===== src/rtl/train_stop_sequencer_pkg.sv =====
// Shared state encoding, output table and timed-state successor map
// for the train stop sequencer.
package train_pkg;

  localparam int TW_DEFAULT = 19;

  typedef enum logic [3:0] {
    S_IDLE   = 4'd0,
    S_WARN   = 4'd1,
    S_ACCEL  = 4'd2,
    S_CRUISE = 4'd3,
    S_BRAKE  = 4'd4,
    S_DOPEN  = 4'd5,
    S_DWELL  = 4'd6,
    S_DCLOSE = 4'd7,
    S_EMERG  = 4'd8
  } state_e;

  typedef struct packed {
    logic motor;
    logic brake;
    logic door;
    logic lamp;
  } outs_t;

  function automatic outs_t stateOutputs(input state_e s);
    case (s)
      S_IDLE:   return '{motor: 1'b0, brake: 1'b1, door: 1'b0, lamp: 1'b0};
      S_WARN:   return '{motor: 1'b0, brake: 1'b1, door: 1'b0, lamp: 1'b1};
      S_ACCEL:  return '{motor: 1'b1, brake: 1'b0, door: 1'b0, lamp: 1'b0};
      S_CRUISE: return '{motor: 1'b1, brake: 1'b0, door: 1'b0, lamp: 1'b0};
      S_BRAKE:  return '{motor: 1'b0, brake: 1'b1, door: 1'b0, lamp: 1'b0};
      S_DOPEN:  return '{motor: 1'b0, brake: 1'b1, door: 1'b1, lamp: 1'b0};
      S_DWELL:  return '{motor: 1'b0, brake: 1'b1, door: 1'b1, lamp: 1'b0};
      S_DCLOSE: return '{motor: 1'b0, brake: 1'b1, door: 1'b1, lamp: 1'b0};
      default:  return '{motor: 1'b0, brake: 1'b1, door: 1'b0, lamp: 1'b1};
    endcase
  endfunction

  // Where each timed state goes when its countdown expires; cruise expiry is a fault.
  function automatic state_e timedNext(input state_e s);
    case (s)
      S_WARN:   return S_ACCEL;
      S_ACCEL:  return S_CRUISE;
      S_BRAKE:  return S_DOPEN;
      S_DOPEN:  return S_DWELL;
      S_DWELL:  return S_DCLOSE;
      S_DCLOSE: return S_IDLE;
      default:  return S_EMERG;
    endcase
  endfunction

endpackage


===== src/rtl/train_stop_sequencer_countdown_timer.sv =====
// Loadable down-counter that saturates at zero; done flags an empty count.
module countdown_timer #(
  parameter int TW = 19
) (
  input  logic          clk,
  input  logic          rst_n,
  input  logic          load,
  input  logic [TW-1:0] load_val,
  output logic          done,
  output logic [TW-1:0] count
);

  logic [TW-1:0] count_q;

  always_ff @(posedge clk or negedge rst_n) begin
    if (!rst_n) begin
      count_q <= '0;
    end else if (load) begin
      count_q <= load_val;
    end else if (count_q != '0) begin
      count_q <= count_q - TW'(1);
    end
  end

  assign count = count_q;
  assign done  = (count_q == '0);

endmodule


===== src/rtl/train_stop_sequencer.sv =====
// Station-to-station sequencer for one train: Moore FSM with registered
// outputs, driving a shared countdown timer that is reloaded on every state entry.
module train_stop_sequencer
  import train_pkg::*;
#(
  parameter int TW        = TW_DEFAULT,
  parameter int WARN_T    = 50,
  parameter int ACCEL_T   = 200,
  parameter int CRUISE_MX = 4000,
  parameter int BRAKE_T   = 150,
  parameter int DOOR_T    = 40,
  parameter int DWELL_T   = 300,
  parameter int EMERG_T   = 100
) (
  input  logic       clk,
  input  logic       rst_n,
  input  logic       start,
  input  logic       stop_req,
  input  logic       station_sensor,
  input  logic       door_obstruct,
  output logic       motor_en,
  output logic       brake,
  output logic       door_open,
  output logic       warn_lamp,
  output logic       fault,
  output logic [3:0] present_state
);

  state_e        state_q, state_d;
  logic          fault_q, fault_d;
  logic          startPrev_q;
  outs_t         outs_q;
  logic          tmrLoad;
  logic [TW-1:0] tmrLoadVal;
  logic          tmrDone;
  logic [TW-1:0] unusedTmrCount;

  // A state lasting D cycles loads D-1 so that done rises on its last cycle.
  function automatic logic [TW-1:0] loadValue(input int d);
    return (d <= 1) ? '0 : TW'(d - 1);
  endfunction

  function automatic logic [TW-1:0] durationFor(input state_e s);
    case (s)
      S_WARN:   return loadValue(WARN_T);
      S_ACCEL:  return loadValue(ACCEL_T);
      S_CRUISE: return loadValue(CRUISE_MX);
      S_BRAKE:  return loadValue(BRAKE_T);
      S_DOPEN:  return loadValue(DOOR_T);
      S_DWELL:  return loadValue(DWELL_T);
      S_DCLOSE: return loadValue(DOOR_T);
      S_EMERG:  return loadValue(EMERG_T);
      default:  return '0;
    endcase
  endfunction

  countdown_timer #(.TW(TW)) uTimer (
    .clk      (clk),
    .rst_n    (rst_n),
    .load     (tmrLoad),
    .load_val (tmrLoadVal),
    .done     (tmrDone),
    .count    (unusedTmrCount)
  );

  always_comb begin
    state_d = state_q;
    fault_d = fault_q;
    case (state_q)
      S_IDLE: begin
        if (start && !startPrev_q) begin
          state_d = S_WARN;
          fault_d = 1'b0;
        end
      end
      S_EMERG: begin
        if (tmrDone && !stop_req) state_d = S_IDLE;
      end
      S_WARN, S_ACCEL, S_CRUISE, S_BRAKE, S_DOPEN, S_DWELL, S_DCLOSE: begin
        if (stop_req) begin
          state_d = S_EMERG;
        end else if (state_q == S_DCLOSE && door_obstruct) begin
          state_d = S_DOPEN;
        end else if (state_q == S_CRUISE && station_sensor) begin
          state_d = S_BRAKE;
        end else if (tmrDone) begin
          state_d = timedNext(state_q);
          if (state_q == S_CRUISE) fault_d = 1'b1;
        end
      end
      default: state_d = S_EMERG;
    endcase
    tmrLoad    = (state_d != state_q);
    tmrLoadVal = durationFor(state_d);
  end

  // startPrev_q resets high so a start held through reset release is not an edge.
  always_ff @(posedge clk or negedge rst_n) begin
    if (!rst_n) begin
      state_q     <= S_IDLE;
      fault_q     <= 1'b0;
      startPrev_q <= 1'b1;
      outs_q      <= stateOutputs(S_IDLE);
    end else begin
      state_q     <= state_d;
      fault_q     <= fault_d;
      startPrev_q <= start;
      outs_q      <= stateOutputs(state_d);
    end
  end

  assign motor_en      = outs_q.motor;
  assign brake         = outs_q.brake;
  assign door_open     = outs_q.door;
  assign warn_lamp     = outs_q.lamp;
  assign fault         = fault_q;
  assign present_state = state_q;

endmodule


===== config.mk =====
export PLATFORM = asap7
export DESIGN_NAME = train_stop_sequencer
export DESIGN_NICKNAME = d
export VERILOG_FILES = /design/src/rtl/train_stop_sequencer_pkg.sv /design/src/rtl/train_stop_sequencer_countdown_timer.sv /design/src/rtl/train_stop_sequencer.sv
export SDC_FILE = /design/constraint.sdc
export NUM_CORES = 1
export LEC_CHECK = 0
export BUFFER_PORTS_ARGS = -buffer_cell BUFx4_ASAP7_75t_R
export CAP_MARGIN = 20
export CORE_ASPECT_RATIO = 0.75
export CORE_UTILIZATION = 46
export CORNER = BC
export DETAILED_ROUTE_END_ITERATION = 8
export GPL_TIMING_DRIVEN = 0
export PLACE_DENSITY = 0.66
export SETUP_SLACK_MARGIN = 50.0
export SKIP_CTS_REPAIR_TIMING = 1
export SLEW_MARGIN = 20
export SYNTH_ARGS = -nofsm -noshare
export SYNTH_HDL_FRONTEND = slang
export SYNTH_SLANG_ARGS = --single-unit

===== constraint.sdc =====
# times in ps, capacitances in fF
create_clock -name clk -period 670 [get_ports clk]
set_input_delay 67 -clock clk [delete_from_list [all_inputs] [get_ports clk]]
set_output_delay 67 -clock clk [all_outputs]
set_load 5 [all_outputs]

==> summary.txt, run 1 <==
STA
  – Setup TNS: 0 ps
  – Final Skew: 3.85 ps
  – Final hold violation count: 0
  – Setup violators final: 0
  – Worst-Margin Slew: 60.7 ps
  – Final period util: 40.4%
  – Max frequency: 3700 MHz
  – Period minus WS final: 271 ps
  – Worst hold margin: 31.1 ps
  – Final Slew Violations: 0
  – Worst rel slew slack: 81.0%
  – RSZ-0062 raised after global routing: false

Yosys
  – Seq/Total Area, Yosys: 38.4%
  – Area leader, netlist: DFFASRHQNx1
  – Ys async rst share: 100%
  – Synth cell types: 39
  – Syn Area/Cell: 0.143 um2
  – Mapped Area: 28.7 um2
  – Post-synth top area share: 38.4%
  – Synth area leaders: DFFASRHQNx1 38%, XNOR2x2 6.2%, AND3x1 5.5%, AND4x1 3.9%, NAND2x1 3.7%
  – Post-Synthesis Cells: 201
  – Main synth FF type: DFFASRHQNx1
  – Yosys warning total: 1
  – Register bit count reported by yosys: 29

Die
  – Die Span Y: 8.83 um
  – Die Area: 98.2 um2
  – Initial Utilization: 46.8%
  – Die width: 11.1 um
  – CORE AREA: 61.2 um2
  – I/O pin total: 15
  – Core Rows: 25

Setup path
  – CP peak stage delay: 56 ps
  – Critical path endpoint category: flop
  – Worst path most repeated cell: BUFx6f
  – WP buf/inv: 4
  – Crit Path Category: flop to flop
  – Startpoint types: flop
  – FF-to-FF setup slack: 399 ps
  – WP data arrival: 294 ps
  – Top delay family on crit path: simple AND/OR/NAND/NOR gates
  – Worst Path Required: 694 ps
  – Crit-path cells: AND4x1 -> BUFx3 -> AND2x4 -> NAND3x1 -> AO32x1 -> BUFx6f -> INVx8 -> NAND2x2 -> BUFx6f -> AND3x2 -> AO32x2
  – CP Max Fanout: 10
  – Critical path's slowest cell: DFFASRHQNx1

Power and ir drop
  – Max VDD drop: 1.83 mV
  – Reg power frac: 37.1%
  – Pwr dens: 8160 nW/um2
  – Sw frac: 34.3%
  – Combinational group share of total power: 42.6%
  – Leak: 0.0203 uW
  – Internal: 180 uW
  – Clock share of power: 20.3%
  – Sw power: 94.4 uW

Run
  – Max Cap Viol: 0

Placement
  – Final Wtd Congestion: 0.505
  – DP HPWL: 408 um
  – I/O Buffers: 14

GRT
  – Grt ovf: 0
  – Gr usage total: 7.15%
  – First-pass GRT wire length: 878 um
  – Number of global-route vias before repair: 1795
  – Largest net degree at the start of global routing: 30

Drt
  – Routed vias/inst: 6.70
  – Routed vias: 2018
  – Final wirelength: 543 um
  – Starting DRT DRC Count: 42
  – Detail Route Antenna Nets: 0
  – Wire per inst: 1.80 um
  – First-pass DRT Iterations: 3
  – Drt drc: 0

CTS
  – Number of H-tree levels: 2
  – Max clock buf depth: 2
  – Sink Count: 29
  – Root buffer cell: BUFx2
  – Total CTS buffers: 5
  – Clk pin slew, worst setup/hold paths: 23 ps
  – CTS tree: done
  – Clock Latency Late Sink: 38 ps

Cells and area
  – Share of layout cells above drive strength 1: 35.5%
  – Nets: 256
  – ANT cells: 0
  – Synth-to-layout area growth: 17.6%

Worst hold path
  – HP Class: input pin to flop

Status
  – Status: completed
[cell type report]
class	count	area, um2
buffer	12	1.37
clock buffer	7	0.831
clock inverter	1	0.0875
fill	320	27.6
inverter	19	1.04
multi-input combinational	140	15.2
sequential	29	11.0
tap	50	1.46
tie	29	1.27
timing repair buffer	14	1.43
[power groups by stage]
stage / Sequential [uW] / Combinational [uW] / Clock [uW]
after global routing: 103 / 122 / 58.5
after global placement: 103 / 116 / 0
after floorplan: 101 / 104 / 0
final: 102 / 117 / 55.9
after detailed placement: 104 / 116 / 0
after CTS: 102 / 117 / 56.8
[metrics by stage]
step | util, % | setup WS (ps) | cells | instance area [um2] | power (uW)
5_1_grt | 55.0 | 392 | 301 | 33.7 | 284
6_report | 55.0 | 399 | 301 | 33.7 | 275
3_3_place_gp | 53.5 | 390 | 293 | 32.8 | 220
4_1_cts | 55.0 | 401 | 301 | 33.7 | 275
2_1_floorplan | - | 421 | 229 | 29.9 | 205
3_5_place_dp | 53.5 | 390 | 293 | 32.8 | 220
[per-layer routing]
layer,wire length (um),part of all wire [%],global-route usage [%]
M7,0,0,0
M6,0,0,0
M5,12,2.2,1.96
M4,49,9.0,2.10
M3,238,44,12.5
M2,243,45,18.4
[path summary, 6_finish.rpt]
kind	cells after the start	to	from
worst max register to register	11	uTimer.count[9]	uTimer.count[0]
worst max-delay path	11	uTimer.count[9]	uTimer.count[0]
max in group asynchronous	1	brake	rst_n
worst min-delay path	1	startPrev_q	start
min in group asynchronous	1	uTimer.count[10]	rst_n
worst min register to register	1	uTimer.count[18]	uTimer.count[18]
[layout by cell type, fill, tap and decap left out, drive strengths merged, types with 2 or more instances in the layout]
cell	n
AOI21	4
AND4	12
NAND3	4
AO32	6
OR4	5
NOR2	5
OA211	2
XNOR2	11
XOR2	2
OR3	5
OA21	8
AO21	13
AOI211	2
AND3	19
NAND2	14
TIEHI	29
BUF	33
AO221	3
AND2	12
INV	20
DFFASRHQN	29
OR2	4
OAI21	5
[cells in the mapped netlist (3+ instances only)]
library cell and count:
AO21x1 11, OR4x1 5, OA21x2 8, BUFx6f 5, AND4x1 11, XNOR2x2 11
BUFx3 3, AO221x1 3, NAND3x1 4, OR3x1 5, AND3x1 18, INVx2 3
AOI21x1 4, NAND2x1 12, DFFASRHQNx1 29, OR2x2 4, NOR2x1 5, OAI21x1 5
AND2x2 11, INVx1 14, AO32x2 5
[cell families after synthesis]
| family | synth area share, % |
|---|---|
| XOR/XNOR | 7.28 |
| other | 0.153 |
| flip-flops | 38.4 |
| buffers and inverters | 8.40 |
| AND/OR/NAND/NOR | 28.0 |
| AO/OA/AOI/OAI | 17.8 |
[registers in the layout (all words and copies together), names as in the netlist]
name,count
motor_en,1
door_open,1
uTimer.count,19
brake,1
fault,1
startPrev_q,1
warn_lamp,1
present_state,4
Power figures use the tool's default switching activity.
==> inputs of run 2 (changes only) <==
==> constraint.sdc (replaced) <==
# times in ps, capacitances in fF
create_clock -name clk -period 270 [get_ports clk]
set_input_delay 27 -clock clk [delete_from_list [all_inputs] [get_ports clk]]
set_output_delay 27 -clock clk [all_outputs]
set_load 5 [all_outputs]
==> summary.txt, run 2 (synthesis gave the netlist of run 1 again) <==
Status
  – Status: completed

Power and ir drop
  – Reg power frac: 32.3% (-4.8 points)
  – Sw power: 254 uW (+170%)
  – Internal: 508 uW (+180%)
  – Leak: 0.0271 uW (+34%)
  – Total Power: 763 uW (+180%)
  – Clock share of power: 18.0% (-2.3 points)
  – Sw frac: 33.3% (-1.0 points)
  – Combinational group share of total power: 49.7% (+7.1 points)
  – Pwr dens: 19600 nW/um2 (+140%)
  – Max VDD drop: 5.30 mV (+190%)

Worst hold path
  – Hold Startpoint: start
  – Worst Hold Depth: 2 (+1)
  – HP Class: input pin to flop
  – Worst Hold End: startPrev_q

Die
  – Core Rows: 25 (unchanged)
  – CORE AREA: 61.2 um2 (unchanged)
  – Die width: 11.1 um (unchanged)
  – Die Area: 98.2 um2 (unchanged)
  – Initial Utilization: 46.8% (unchanged)
  – Die Span Y: 8.83 um (unchanged)
  – I/O pin total: 15 (unchanged)

CTS
  – Max clock buf depth: 2 (unchanged)
  – CTS tree: done
  – Total CTS buffers: 5 (unchanged)
  – Root buffer cell: BUFx2
  – Clk pin slew, worst setup/hold paths: 19 ps (-4 ps)
  – Clock Latency Late Sink: 39 ps (about the same)
  – Number of H-tree levels: 2 (unchanged)
  – Sink Count: 29 (unchanged)

GRT
  – Grt ovf: 0 (unchanged)
  – Number of global-route vias before repair: 1886 (+5.1%)
  – Largest net degree at the start of global routing: 30 (unchanged)
  – First-pass GRT wire length: 877 um (-0.11%)
  – Gr usage total: 7.09% (-0.059 points)

Setup path
  – Critical path endpoint category: flop
  – WP data arrival: 280 ps (-14 ps)
  – FF-to-FF setup slack: 16 ps (-384 ps)
  – Reg2reg path depth: 12 (+1)
  – Crit Path Category: flop to flop
  – Startpoint types: flop
  – RR Startpoint: present_state[1]
  – CP Max Fanout: 5 (-5)
  – FF-to-FF End: uTimer.count[1]
  – Worst Path Required: 296 ps (-398 ps)

Placement
  – Post-Place Setup Slack: 10.9 ps (-379 ps)
  – DP HPWL: 405 um (-0.54%)
  – Final Wtd Congestion: 0.535 (+5.8%)
  – Cell count after placement: 293 (unchanged)
  – I/O Buffers: 14 (unchanged)

STA
  – Worst rel slew slack: 82.7% (+1.6 points)
  – Final hold violation count: 0 (unchanged)
  – Max frequency: 3930 MHz (+6.4%)
  – RSZ-0062 raised after global routing: true
  – Final setup margin: 15.6 ps (-384 ps)
  – Final Slew Violations: 0 (unchanged)
  – Final period util: 94.2% (+54 points)
  – Period minus WS final: 254 ps (-16.2 ps)
  – Worst-Margin Slew: 55.5 ps (-5.20 ps)
  – Setup TNS: 0 ps (unchanged)
  – Final Skew: 4.33 ps (+0.480 ps)
  – Setup violators final: 0 (unchanged)

Drt
  – Routed vias: 2217 (+9.9%)
  – First-pass DRT Iterations: 3 (unchanged)
  – Final wirelength: 593 um (+9.2%)
  – Drt drc: 0 (unchanged)
  – Starting DRT DRC Count: 42 (unchanged)
  – Routed vias/inst: 6.43 (-4.2%)
  – Detail Route Antenna Nets: 0 (unchanged)
  – Wire per inst: 1.72 um (-4.7%)

Cells and area
  – Most frequent cells in the layout: 37 x BUFx3, 29 x DFFASRHQNx1, 29 x TIEHIx1
  – Nets: 300 (+17%)
  – Share of layout cells above drive strength 1: 48.1% (+13 points)
  – ANT cells: 0 (unchanged)
  – Synth-to-layout area growth: 36.0%
  – Footprint of the multi-input gates: 16.1 um2 (+5.8%)
  – Register area: 11.0 um2 (unchanged)
  – Fillers: 334 (+4.4%)
  – Fin util: 63.6% (+8.6 points)
  – Fin cells: 345 (+15%)
  – Commonest non-fill, non-tap cell in the layout: BUFx3
  – Max reg flops: 19 (unchanged)

Run
  – Max Cap Viol: 0 (unchanged)
-- run 2: how the worst max path moves through the flow --
stage / start / to / slack, ps / depth (start not counted)
final: present_state[1] / uTimer.count[1] / 16 / 12
after detailed placement: uTimer.count[7] / uTimer.count[10] / 11 / 10
after floorplan: uTimer.count[0] / uTimer.count[10] / 28 / 11
after global routing: present_state[1] / uTimer.count[1] / 10 / 12
after global placement: uTimer.count[0] / uTimer.count[10] / 12 / 11
after CTS: uTimer.count[7] / uTimer.count[10] / 5 / 10
-- run 2: final cells by class --
| type | count | area share [%] |
|---|---|---|
| flip-flops and latches | 29 | 28.2 |
| inverters | 19 | 2.77 |
| tie cells | 29 | 3.25 |
| plain buffers | 12 | 4.23 |
| clock buffers | 8 | 2.32 |
| well taps | 50 | 3.74 |
| multi-input cells | 140 | 41.3 |
| repair buffers | 58 | 14.2 |
-- run 2: power by group through the flow --
stage          combinational (uW)  sequential [uW]  clock [uW]
2_1_floorplan                 262              251           0
3_3_place_gp                  293              256           0
3_5_place_dp                  294              257           0
4_1_cts                       295              253         138
5_1_grt                       391              249         142
6_report                      379              246         137
-- run 2: stage by stage --
stage / area [um2] / hold WS [ps]
global placement: 33.3 / 34.0
global route: 39.0 / 2.03
detailed placement: 33.3 / 34.0
finish: 39.0 / 4.36
CTS: 34.2 / -7.17
floorplan: 30.4 / 1.21
-- run 2: worst max-delay path, cell delays in order, from the launching register on --
cell and delay (ps):
DFFASRHQNx1 44, BUFx6f 16, OR2x2 17, OR4x1 30
NAND2x1 15, AO32x1 23, BUFx6f 16, INVx8 6
NAND2x2 12, BUFx6f 15, BUFx6f 13, AO221x1 18
OA21x2 16
-- run 2: routing by layer --
layer	GRT usage [%]	part of all wire, %	up-vias	wire length [um]
M1	-	-	861	-
M2	17.9	42	1228	248
M3	12.8	46	114	274
M4	1.98	9.4	14	56
M5	1.83	2.2	0	13
M6	0	0	0	0
M7	0	0	-	0
==> inputs of run 3 (changes only) <==
--- a/config.mk
+++ b/config.mk
@@ -7,15 +7,19 @@
 export LEC_CHECK = 0
 export BUFFER_PORTS_ARGS = -buffer_cell BUFx4_ASAP7_75t_R
 export CAP_MARGIN = 20
+export CELL_PAD_IN_SITES_DETAIL_PLACEMENT = 2
+export CELL_PAD_IN_SITES_GLOBAL_PLACEMENT = 2
 export CORE_ASPECT_RATIO = 0.75
-export CORE_UTILIZATION = 46
+export CORE_UTILIZATION = 41
 export CORNER = BC
 export DETAILED_ROUTE_END_ITERATION = 8
 export GPL_TIMING_DRIVEN = 0
-export PLACE_DENSITY = 0.66
+export PLACE_DENSITY = 0.82
 export SETUP_SLACK_MARGIN = 50.0
 export SKIP_CTS_REPAIR_TIMING = 1
 export SLEW_MARGIN = 20
 export SYNTH_ARGS = -nofsm -noshare
 export SYNTH_HDL_FRONTEND = slang
+export SYNTH_HIERARCHICAL = 1
+export SYNTH_MINIMUM_KEEP_SIZE = 0
 export SYNTH_SLANG_ARGS = --single-unit
==> summary.txt, run 3 <==
Die
  – Initial Utilization: 42.8% (-4.0 points)
  – CORE AREA: 67.5 um2 (+10%)
  – Die Area: 108 um2 (+10%)
  – I/O pin total: 15 (unchanged)
  – Die width: 11.7 um (+5.2%)
  – Core Rows: 26 (+4.0%)
  – Die Span Y: 9.27 um (+4.9%)

Cells and area
  – Most frequent cells in the layout: 29 x BUFx3, 29 x DFFASRHQNx1, 29 x TIEHIx1
  – Fillers: 455 (+36%)
  – Footprint of the multi-input gates: 15.8 um2 (-1.6%)
  – Max reg flops: 19 (unchanged)
  – ANT cells: 0 (unchanged)
  – Share of layout cells above drive strength 1: 46.2% (-2.0 points)
  – Synth-to-layout area growth: 31.5%
  – Nets: 293 (-2.3%)
  – Fin util: 56.2% (-7.4 points)
  – Register area: 11.0 um2 (unchanged)

GRT
  – Grt ovf: 0 (unchanged)
  – Largest net degree at the start of global routing: 30 (unchanged)
  – Gr usage total: 7.44% (+0.35 points)
  – First-pass GRT wire length: 1010 um (+15%)
  – Number of global-route vias before repair: 2005 (+6.3%)

STA
  – Worst hold margin: 1.75 ps (-2.61 ps)
  – Final hold violation count: 0 (unchanged)
  – Final Slew Violations: 0 (unchanged)
  – Worst rel slew slack: 79.6% (-3.1 points)
  – Final Skew: 4.42 ps (+0.0913 ps)
  – Max frequency: 2830 MHz (-28%)
  – Final setup margin: -83.2 ps (-98.7 ps)
  – Setup TNS: -1587 ps (-1587 ps)
  – Setup violators final: 23 (+23)
  – Worst-Margin Slew: 65.4 ps (+9.87 ps)
  – Final period util: 131% (+37 points)
  – RSZ-0062 raised after global routing: true
  – Period minus WS final: 353 ps (+98.7 ps)

Run
  – Max Cap Viol: 0 (unchanged)

Drt
  – Routed vias/inst: 6.91 (+7.6%)
  – Drt drc: 0 (unchanged)
  – Routed vias: 2350 (+6.0%)
  – Starting DRT DRC Count: 78 (+86%)
  – Detail Route Antenna Nets: 0 (unchanged)
  – First-pass DRT Iterations: 3 (unchanged)
  – Final wirelength: 764 um (+29%)
  – Wire per inst: 2.25 um (+31%)

CTS
  – Max clock buf depth: 2 (unchanged)
  – Number of H-tree levels: 2 (unchanged)
  – CTS tree: done
  – Root buffer cell: BUFx2
  – Clk pin slew, worst setup/hold paths: 25 ps (+6 ps)
  – Total CTS buffers: 5 (unchanged)
  – Sink Count: 29 (unchanged)
  – Clock Latency Late Sink: 39 ps (about the same)

Setup path
  – Crit Path Category: flop to flop
  – Critical path endpoint category: flop
  – Critical path's slowest cell: DFFASRHQNx1
  – CP peak stage delay: 55 ps (+10 ps)
  – CP Max Fanout: 5 (unchanged)
  – Startpoint types: flop
  – Crit-path cells: AND4x2 -> BUFx6f -> AND3x4 -> AND3x1 -> BUFx6f -> INVx4 -> OR3x1 -> AO221x2 -> AND3x1 -> OR4x2 -> INVx2 -> BUFx6f -> AND3x1 -> AO221x1
  – WP data arrival: 379 ps (+99 ps)
  – Worst Path Required: 296 ps (about the same)

Power and ir drop
  – Leak: 0.0230 uW (-15%)
  – Pwr dens: 23700 nW/um2 (+21%)
  – Max VDD drop: 5.96 mV (+12%)

Status
  – Status: finished with violations
  – Failing checks: negative setup slack

Yosys
  – Syn Area/Cell: 0.145 um2 (+1.8%)
  – Yosys warning total: 33 (+32)
  – Mapped Area: 28.9 um2 (+0.76%)
  – Post-Synthesis Cells: 199 (-1.0%)

Worst hold path
  – HP Class: input pin to flop

Placement
  – Final Wtd Congestion: 0.553 (+3.4%)
  – DP HPWL: 480 um (+18%)
  – I/O Buffers: 14 (unchanged)
## run 3: path summary, 6_finish.rpt
| path | from | end | slack [ps] | depth (start not counted) |
|---|---|---|---|---|
| max | uTimer/count[0] | uTimer/count[7] | -83 | 14 |
| min | start | startPrev_q | 2 | 2 |
| max reg2reg | uTimer/count[0] | uTimer/count[7] | -83 | 14 |
| min reg2reg | fault | fault | 40 | 1 |
| max in group asynchronous | rst_n | brake | 227 | 2 |
| min in group asynchronous | rst_n | present_state[1] | 3 | 2 |
## run 3: final cells by class
cell class                 count  area share [%]
tap                           52            4.00
tie                           36            4.15
clock buffer                   7            2.19
multi-input combinational    137            41.7
inverter                      18            2.46
buffer                        12            4.19
sequential                    29            29.0
timing repair buffer          48            12.1
clock inverter                 1           0.231
## run 3: critical path: cells and delay by family (launching register included)
| kind | cells | cell delay (ps) |
|---|---|---|
| simple gates | 7 | 166 |
| flops | 1 | 55 |
| buf+inv | 5 | 63 |
| compound gates | 2 | 50 |
## run 3: power breakdown
part / switching [uW] / internal, uW
Clock: 64.2 / 77.0
Combinational: 216 / 275
Sequential: 56.9 / 209
## run 3: stage by stage
step                      setup slack (ps)  instance area [um2]  total power (uW)  instances
after CTS                             -115                 34.4               804        306
final                                -83.2                 38.0               898        340
after global routing                 -89.1                 38.0               923        340
after detailed placement              -110                 33.4               667        298
after global placement                -107                 33.4               661        298
after floorplan                      -81.5                 30.5               612        232
## run 3: per-layer routing
layer	global-route usage, %	part of all wire [%]	up-vias	wire length, um
M7	0	0	-	0
M6	0	0	0	0
M5	2.00	2.1	0	16
M4	1.93	6.8	19	52
M3	13.5	48	106	368
M2	19.0	43	1365	327
M1	-	-	860	-
